**src/rtl/mux_sched_pkg.sv**
```systemverilog
// Shared types and constants for the 16-requester round-robin scheduler.
// Optional build macro used by the top: MUX_SCHED_TIMEOUT_EN.
package mux_sched_pkg;

  localparam int N_REQ = 16;
  localparam int SEL_W = 4;
  localparam logic [SEL_W-1:0] PTR_RST = 4'd15;

  typedef enum logic {
    IDLE  = 1'b0,
    GRANT = 1'b1
  } state_t;

  function automatic logic [N_REQ-1:0] onehot(input logic [SEL_W-1:0] idx);
    return N_REQ'(1) << idx;
  endfunction

endpackage

```
**src/rtl/rr_pick16.sv**
```systemverilog
// Rotating priority encoder: first set req bit searching upward from ptr+1,
// wrapping modulo 16.
module rr_pick16
  import mux_sched_pkg::*;
(
  input  logic [N_REQ-1:0] req,
  input  logic [SEL_W-1:0] ptr,
  output logic             any,
  output logic [SEL_W-1:0] idx
);

  logic             found;
  logic [SEL_W-1:0] pos;

  always_comb begin
    any   = |req;
    idx   = '0;
    found = 1'b0;
    pos   = '0;
    for (int k = 0; k < N_REQ; k++) begin
      // 4-bit addition wraps naturally past requester 15
      pos = ptr + SEL_W'(1) + SEL_W'(k);
      if (!found && req[pos]) begin
        found = 1'b1;
        idx   = pos;
      end
    end
  end

endmodule

```
**src/rtl/mux16_rr_sched.sv**
```systemverilog
// Round-robin scheduler sharing one 16:1 single-bit path; streams the granted
// bit under valid/ready. Optional forced release: `define MUX_SCHED_TIMEOUT_EN.
//
//   state | meaning
//   IDLE  | no holder; arbitrate req from ptr+1 each cycle
//   GRANT | sel owns the path; beats counted until req[sel] drops
module mux16_rr_sched
  import mux_sched_pkg::*;
#(
  parameter int CNT_W    = 8,
  parameter int MAX_HOLD = 8
) (
  input  logic             clk,
  input  logic             rst,
  input  logic [N_REQ-1:0] req,
  input  logic [N_REQ-1:0] in_bits,
  input  logic             out_ready,
  output logic [N_REQ-1:0] gnt,
  output logic [SEL_W-1:0] sel,
  output logic             out_bit,
  output logic             out_valid,
  output logic             busy,
  output logic [CNT_W-1:0] beat_cnt
);

  localparam logic [CNT_W-1:0] HOLD_LIM = CNT_W'(MAX_HOLD);

  state_t           state_q, state_d;
  logic [SEL_W-1:0] ptr_q, ptr_d;
  logic [SEL_W-1:0] sel_q, sel_d;
  logic [N_REQ-1:0] gnt_q, gnt_d;
  logic [CNT_W-1:0] cnt_q, cnt_d;

  logic             pick_any;
  logic [SEL_W-1:0] pick_idx;
  logic             beat;
  logic [CNT_W-1:0] cnt_inc;
  logic             hold_done;

  rr_pick16 u_pick (
    .req (req),
    .ptr (ptr_q),
    .any (pick_any),
    .idx (pick_idx)
  );

  assign busy      = (state_q == GRANT);
  assign out_valid = busy && req[sel_q];
  assign out_bit   = in_bits[sel_q];
  assign beat      = out_valid && out_ready;
  assign cnt_inc   = (&cnt_q) ? cnt_q : cnt_q + CNT_W'(1);

`ifdef MUX_SCHED_TIMEOUT_EN
  // Release on the edge that completes the MAX_HOLD-th beat, so no extra beat slips out.
  assign hold_done = beat && (cnt_inc >= HOLD_LIM);
`else
  logic unused_hold_lim;
  assign unused_hold_lim = ^HOLD_LIM;
  assign hold_done       = 1'b0;
`endif

  always_comb begin
    state_d = state_q;
    ptr_d   = ptr_q;
    sel_d   = sel_q;
    gnt_d   = gnt_q;
    cnt_d   = cnt_q;
    case (state_q)
      IDLE: begin
        if (pick_any) begin
          state_d = GRANT;
          ptr_d   = pick_idx;
          sel_d   = pick_idx;
          gnt_d   = onehot(pick_idx);
          cnt_d   = '0;
        end
      end
      GRANT: begin
        if (beat) cnt_d = cnt_inc;
        // sel and beat_cnt are left as-is on release for observability
        if (!req[sel_q] || hold_done) begin
          state_d = IDLE;
          gnt_d   = '0;
        end
      end
      default: begin
        state_d = IDLE;
        gnt_d   = '0;
      end
    endcase
  end

  always_ff @(posedge clk) begin
    if (rst) begin
      state_q <= IDLE;
      ptr_q   <= PTR_RST;
      sel_q   <= '0;
      gnt_q   <= '0;
      cnt_q   <= '0;
    end else begin
      state_q <= state_d;
      ptr_q   <= ptr_d;
      sel_q   <= sel_d;
      gnt_q   <= gnt_d;
      cnt_q   <= cnt_d;
    end
  end

  assign gnt      = gnt_q;
  assign sel      = sel_q;
  assign beat_cnt = cnt_q;

endmodule
```
**config.mk**
```make
export PLATFORM = asap7
export DESIGN_NAME = mux16_rr_sched
export DESIGN_NICKNAME = d
export VERILOG_FILES = /design/src/rtl/mux_sched_pkg.sv /design/src/rtl/rr_pick16.sv /design/src/rtl/mux16_rr_sched.sv
export SDC_FILE = /design/constraint.sdc
export NUM_CORES = 1
export LEC_CHECK = 0
export ABC_AREA = 1
export BUFFER_PORTS_ARGS = -buffer_cell BUFx2_ASAP7_75t_R
export CORE_ASPECT_RATIO = 1.5
export CORE_MARGIN = 0.5
export CORE_UTILIZATION = 61
export CORNER = TC
export DETAILED_ROUTE_END_ITERATION = 12
export PLACE_DENSITY = 0.84
export SLEW_MARGIN = 40
export SYNTH_ARGS = -nofsm -noshare
export SYNTH_HDL_FRONTEND = slang
export SYNTH_HIERARCHICAL = 1
export SYNTH_MINIMUM_KEEP_SIZE = 0
export SYNTH_SLANG_ARGS = --single-unit
```
**constraint.sdc**
```tcl
# times in ps, capacitances in fF
create_clock -name clk -period 700 [get_ports clk]
set_input_delay 70 -clock clk [delete_from_list [all_inputs] [get_ports clk]]
set_output_delay 70 -clock clk [all_outputs]
set_load 2 [all_outputs]
```
==> results of run 1 <==
==> logic make-up after synthesis <==
kind of cell    count (synthesis)  synth area share, %
buf+inv                       135                11.49
flops                          33                12.86
simple gates                  306                42.72
compound gates                213                31.64
xor+xnor                        6                1.286
==> layer usage <==
layer  global-route usage [%]  vias up  wire length (um)
M4                      2.544       74               116
M2                      26.11     3158               481
M1                          -     2391                 -
M3                      30.93      358               875
M5                      4.022        2                78
M7                          0        -                 0
M6                          0        0                 0
==> through the flow <==
step	std cells	setup WS, ps	cell area [um^2]
after floorplan	693	64.92	74.84
after global placement	835	11.69	79.77
after detailed placement	838	3.894	80.23
after CTS	846	0.07200	81.24
after global routing	846	4.361	81.31
final	846	18.87	81.31
==> how the worst max path moves through the flow <==
stage | startpoint | slack [ps] | cells after the start | end
after floorplan | ptr_q[1] | 65 | 24 | gnt[0]
after global placement | ptr_q[1] | 12 | 23 | gnt[1]
after detailed placement | ptr_q[1] | 4 | 23 | gnt[2]
after CTS | ptr_q[0] | 0.07 | 24 | gnt[4]
after global routing | ptr_q[1] | 4 | 23 | gnt[4]
final | ptr_q[1] | 19 | 23 | gnt[4]
==> cell usage in the layout, fill, tap and decap left out, types with 13 or more instances in the layout <==
master / n
AND2x2: 28
BUFx2: 66
AO21x1: 33
AND3x1: 16
OAI21x1: 77
NAND3x1: 36
INVx2: 13
DFFHQNx1: 32
AOI21x1: 65
INVx1: 83
NAND2x1: 64
NOR2x1: 102
OA21x2: 30
==> flip-flops by register name (all words and copies together) (netlist names) <==
name      count
gnt          16
beat_cnt      8
ptr_q         4
sel           4
busy          1
==> synth_stat cells, types with 2 or more instances <==
cell | instances | share of area (%)
NOR2x2 | 10 | 1.9
NAND2x2 | 9 | 1.8
OA21x2 | 30 | 4.1
INVx2 | 6 | 0.47
AND5x1 | 8 | 1.2
BUFx3 | 3 | 0.35
NOR3x1 | 3 | 0.64
NAND2x1 | 64 | 7.5
INVx3 | 3 | 0.29
AO21x1 | 33 | 3.9
OAI21x1 | 77 | 12
XOR2x2 | 3 | 0.64
AND4x1 | 11 | 1.5
AOI21x1 | 65 | 10
NOR2x1 | 102 | 12
OR4x1 | 3 | 0.41
NAND3x1 | 36 | 7.7
BUFx6f | 12 | 2.3
NAND3x2 | 2 | 0.78
AO22x1 | 4 | 0.70
DFFHQNx1 | 33 | 13
AND2x2 | 28 | 3.3
XNOR2x2 | 3 | 0.64
BUFx12f | 2 | 0.70
AO221x1 | 2 | 0.39
OR3x1 | 9 | 1.1
AND3x1 | 16 | 1.9
INVx1 | 90 | 5.3
BUFx2 | 15 | 1.5
==> cell type report <==
cell class                      instances  area share [%]
Multi-Input combinational cell        525           69.63
Sequential cell                        33           11.85
Timing Repair Buffer                   79           7.764
Inverter                              101           5.953
Tap cell                              100           3.586
Clock buffer                            8           1.219
==> worst max-delay path: cells and delay by family (launching register included) <==
| kind | cells | cell delay, ps |
|---|---|---|
| compound gates | 5 | 131 |
| xor+xnor | 1 | 46 |
| buf+inv | 6 | 151 |
| flops | 1 | 61 |
| simple gates | 11 | 266 |
==> what timing repair did <==
item / in CTS / in global routing
gates cloned: 0 / 0
setup buffers: 0 / 0
setup endpoints to repair: 5 / 14
gates resized for setup: 1 / 5
hold buffers: 0 / 0
==> out/qor.yml, run 1 <==
drive_above_1_share_pct: 26.14
overflow: 0
syn_avg_cell_area_um2: 0.1080
drt-initial-drc-count: 77
vias_per_cell: 7.072
synth.distinct_cells: 40
reg2reg_depth: 23
grt_usage_pct: 13.32
rrSetupSlack_ps: 19
rows: 50
portBuffers: 65
gp_congestion: 0.6362
fillers: 625
cp_max_fo: 10
cts_tree: "done"
hold_path_class: "flip-flop to flip-flop"
coreArea_um2: 121.0
max_stage_delay_ps: 61
die_w_um: 10.04
ys_seq_area_share_pct: 12.86
worst_slew_pin_slew_ps: 168.7
routedWlPerCell_um: 1.833
tns_ps: 0
clk_latency_ps: 55
dp_hpwl_um: 1301
vias: 5983
fmax_ghz: 1.468
start_util_pct: 61.84
grt_pass1_vias: 5757
die-area_um2: 146.3
slew_headroom_pct: 47.29
hold_slack_ps: 53.29
reg2reg_from: "ptr_q[1]"
hold_viol: 0
antennaDiodeCount: 0
hold_end: "beat_cnt[7]"
finish.net_count: 780
htree_num_levels: 2
ant_nets: 0
rsz0062_at_grt: "no"
firstDrtPassIters: 4
grt_max_degree: 34
cp.required_ps: 739
multiInputGateArea_um2: 56.61
synth_ff_type: "DFFHQNx1"
crit_chain: "INVx2 -> BUFx3 -> XNOR2x2 -> INVx3 -> AO21x1 -> NAND2x1 -> NAND2x1 -> INVx1 -> AO21x1 -> NOR3x2 -> NAND3x2 -> NOR2x2 -> NAND2x2 -> NOR2x2 -> NAND2x1 -> INVx2 -> OR3x1 -> AOI21x1 -> AOI21x1 -> INVx2 -> AND5x1 -> NAND3x1 -> AOI21x1"
critPathCaptureType: "flip-flop"
slowest_stage: "DFFHQNx1"
worst-setup-path-type: "flip-flop to flip-flop"
min_from: "beat_cnt[7]"
cts.clk_slew.worst_paths_ps: 21
critPathLaunchType: "flip-flop"
setup_viol: 0
root_buffer: "BUFx4"
finalClockSkew_ps: 3.012
hold_path_depth: 1
drv_cap: 0
register_area_um2: 9.637
netlist_area_um2: 74.84
synthArstFlopShare_pct: 0
worstReg2RegEnd: "gnt[4]"
finalCritPeriodShare_pct: 97.30
netlist_instances: 693
slew_viol_final: 0
utilization_pct: 67.19
wirelength_um: 1551
ys_ff_latch: 33
synth_fp_nets: 728
syn_to_final_growth_pct: 8.650
clk_path_buf_depth: 2
status: "finished clean"
yosys_warnings: 33
drc: 0
cts_inserted_buffers: 5
die_h_um: 14.57
fin_crit_ps: 681.1
grt_first_pass_wirelength_um: 2569
pin_count: 66
cts_sinks: 33
critPathArrivalTime_ps: 720
Power of run 1 is left out: the tool's default activity adds up to more than one toggle a clock period on the data nets, which glitch-free logic cannot reach.
==> run 2: changes to the inputs <==
--- a/config.mk
+++ b/config.mk
@@ -9,13 +9,11 @@
 export BUFFER_PORTS_ARGS = -buffer_cell BUFx2_ASAP7_75t_R
 export CORE_ASPECT_RATIO = 1.5
 export CORE_MARGIN = 0.5
-export CORE_UTILIZATION = 61
+export CORE_UTILIZATION = 59
 export CORNER = TC
 export DETAILED_ROUTE_END_ITERATION = 12
-export PLACE_DENSITY = 0.84
+export PLACE_DENSITY = 0.83
 export SLEW_MARGIN = 40
 export SYNTH_ARGS = -nofsm -noshare
 export SYNTH_HDL_FRONTEND = slang
-export SYNTH_HIERARCHICAL = 1
-export SYNTH_MINIMUM_KEEP_SIZE = 0
 export SYNTH_SLANG_ARGS = --single-unit
==> run 2 against run 1 <==
Compared with the run above:
- synthesized cell count is 16% lower
- via count down 17%
- first-iteration DRC count is 26% lower
- core utilization decreased by 0.66 points
- critical endpoint is now gnt[12]
- largest cell class unchanged
==> out/qor.yml, run 2 <==
status: "finished clean"
synth_ff_type: "DFFHQNx1"
synth-compound-area-share_pct: 32.34  # +0.70 points
rsz0062_at_grt: "no"
htree_num_levels: 2  # unchanged
register_area_um2: 9.623  # -0.15%
layout_commonest_cell: "INVx1"
worst_slew_pin_slew_ps: 177.5  # +8.835 ps
syn_to_final_growth_pct: 11.10
drt-initial-drc-count: 57  # -26%
finalCritPeriodShare_pct: 91.75  # -5.6 points
cp.required_ps: 749  # +10 ps
largest_reg_flops: 16  # unchanged
grt_max_degree: 33  # -2.9%
drive_above_1_share_pct: 31.18  # +5.0 points
hold_path_class: "flip-flop to flip-flop"
cts_tree: "done"
finalClockSkew_ps: 3.119  # +0.1071 ps
setup_viol: 0  # unchanged
slew_viol_final: 0  # unchanged
synth_fp_nets: 614  # -16%
netlist_area_um2: 61.85  # -17%
critPathCaptureType: "flip-flop"
synthArstFlopShare_pct: 0  # unchanged
synth_common_cells: "INVx1, NAND2x1, NOR2x1"
reg2reg_from: "ptr_q[2]"
cp_max_fo: 11  # +1
mostFrequentLayoutCells: "INVx1, BUFx2, NAND2x1"
multiInputGateArea_um2: 46.06  # -19%
grt_pass1_vias: 4637  # -19%
grt_usage_pct: 12.74  # -0.58 points
die-area_um2: 126.7  # -13%
slew_headroom_pct: 44.53  # -2.8 points
cts_inserted_buffers: 5  # unchanged
fillers: 578  # -7.5%
drv_cap: 0  # unchanged
coreArea_um2: 103.3  # -15%
synth_top_area_share_pct: 15.56  # +2.7 points
holdBufCountCts: 0  # unchanged
fin_crit_ps: 642.2  # -38.92 ps
drc: 0  # unchanged
min_from: "beat_cnt[6]"
critPathArrivalTime_ps: 691  # -29 ps
die_h_um: 13.54  # -7.0%
rrSetupSlack_ps: 58  # +39 ps
synth_area_leaders: "DFFHQNx1, NAND2x1, NOR2x1"
pin_count: 66  # unchanged
routedWlPerCell_um: 1.769  # -3.5%
start_util_pct: 59.88  # -2.0 points
synth_xor_area_share_pct: 2.617  # +1.3 points
vias: 4978  # -17%
firstDrtPassIters: 2  # -2
syn_avg_cell_area_um2: 0.1068  # -1.1%
critPathLaunchType: "flip-flop"
clk_latency_ps: 56  # about the same
cts_sinks: 33  # unchanged
root_buffer: "BUFx4"
synth_comb_area_leader: "simple AND/OR/NAND/NOR gates"
portBuffers: 65  # unchanged
grt_first_pass_wirelength_um: 2087  # -19%
wirelength_um: 1286  # -17%
dp_hpwl_um: 1098  # -16%
cts-resized-gates: 0  # -1
fmax_ghz: 1.557  # +6.1%
hold_end: "beat_cnt[6]"
gp_congestion: 0.6324  # -0.60%
netlist_instances: 579  # -16%
tns_ps: 0  # unchanged
worst-setup-path-type: "flip-flop to flip-flop"
yosysMostFrequentCell: "INVx1"
ys_ff_latch: 33  # unchanged
overflow: 0  # unchanged
die_w_um: 9.359  # -6.8%
yosys_warnings: 1  # -97%
worstReg2RegEnd: "gnt[12]"
vias_per_cell: 6.847  # -3.2%
synth.distinct_cells: 33  # -18%
hold_viol: 0  # unchanged
ant_nets: 0  # unchanged
rows: 46  # -8.0%
reg2reg_depth: 20  # -13%
hold_path_depth: 1  # unchanged
antennaDiodeCount: 0  # unchanged
cts.clk_slew.worst_paths_ps: 22  # +2 ps
ys_seq_area_share_pct: 15.56  # +2.7 points
cts_setup_buffers: 0  # unchanged
finish.net_count: 669  # -14%
yosys.area_share.simple_pct: 39.51  # -3.2 points
clk_path_buf_depth: 2  # unchanged
synth.largest_area_cell: "DFFHQNx1"
synth_fa_ha_area_share_pct: 0  # unchanged
[run 2: cell types whose count changed in the layout (fill, tap and decap cells not counted), sizes merged, moves of 4 or more]
cell	previous run	this run
NOR2	112	68
BUF	87	76
XOR2	3	7
OA211	0	5
AND5	8	2
NAND3	38	24
AND4	11	4
AO22	4	0
OA21	30	45
OAI21	77	43
AOI21	65	46
NAND2	73	67
AND2	29	36
[run 2: cell type report]
cell class	instances	area share (%)
sequential	33	14.00
multi-input combinational	428	67.03
clock inverter	1	0.1485
inverter	97	6.302
clock buffer	7	1.209
tap	92	3.904
timing repair buffer	69	7.405
[run 2: layer usage]
metal | vias up | global-route usage, % | routed length, um
M7 | - | 0 | 0
M6 | 0 | 0 | 0
M5 | 0 | 3.406 | 49
M4 | 52 | 2.759 | 95
M3 | 265 | 29.59 | 725
M2 | 2674 | 25.13 | 414
M1 | 1987 | - | -
[run 2: critical path, cell delays in order, from the launching register on]
cell and delay [ps]:
DFFHQNx1 105, XNOR2x1 52, INVx1 31, AOI21x1 26, INVx1 26, OAI21x1 17
NAND2x1 25, NOR2x2 27, NAND3x2 23, NOR3x2 22, NAND3x2 26, NOR2x1 26
NAND3x1 32, NOR2x1 27, AND3x1 23, NOR2x1 15, NAND3x1 19, INVx1 15
AOI21x1 40, NAND3x1 40, AOI21x1 14
[run 2: per-stage QoR]
stage / setup slack (ps) / std cells / hold slack, ps / utilization (%) / area (um^2)
detailed placement: 72.44 / 719 / 53.13 / 65.63 / 67.78
CTS: 62.94 / 727 / 53.08 / 66.53 / 68.72
global placement: 81.48 / 719 / 52.52 / 65.63 / 67.78
finish: 57.78 / 727 / 53.13 / 66.53 / 68.72
floorplan: 141.6 / 579 / 51.38 / - / 61.85
global route: 32.59 / 727 / 53.54 / 66.53 / 68.72
[run 2: worst max-delay path by stage]
stage | startpoint | endpoint | cells past startpoint
global route | ptr_q[2] | gnt[12] | 21
detailed placement | ptr_q[2] | gnt[8] | 21
global placement | ptr_q[2] | gnt[13] | 21
CTS | ptr_q[2] | gnt[12] | 21
floorplan | ptr_q[0] | gnt[6] | 21
finish | ptr_q[2] | gnt[12] | 20
[run 2: kinds of logic after synthesis]
group,count (synthesis)
xor+xnor,10
compound gates,183
flops,33
simple gates,235
buf+inv,118
Power of run 2 is left out for the same reason.
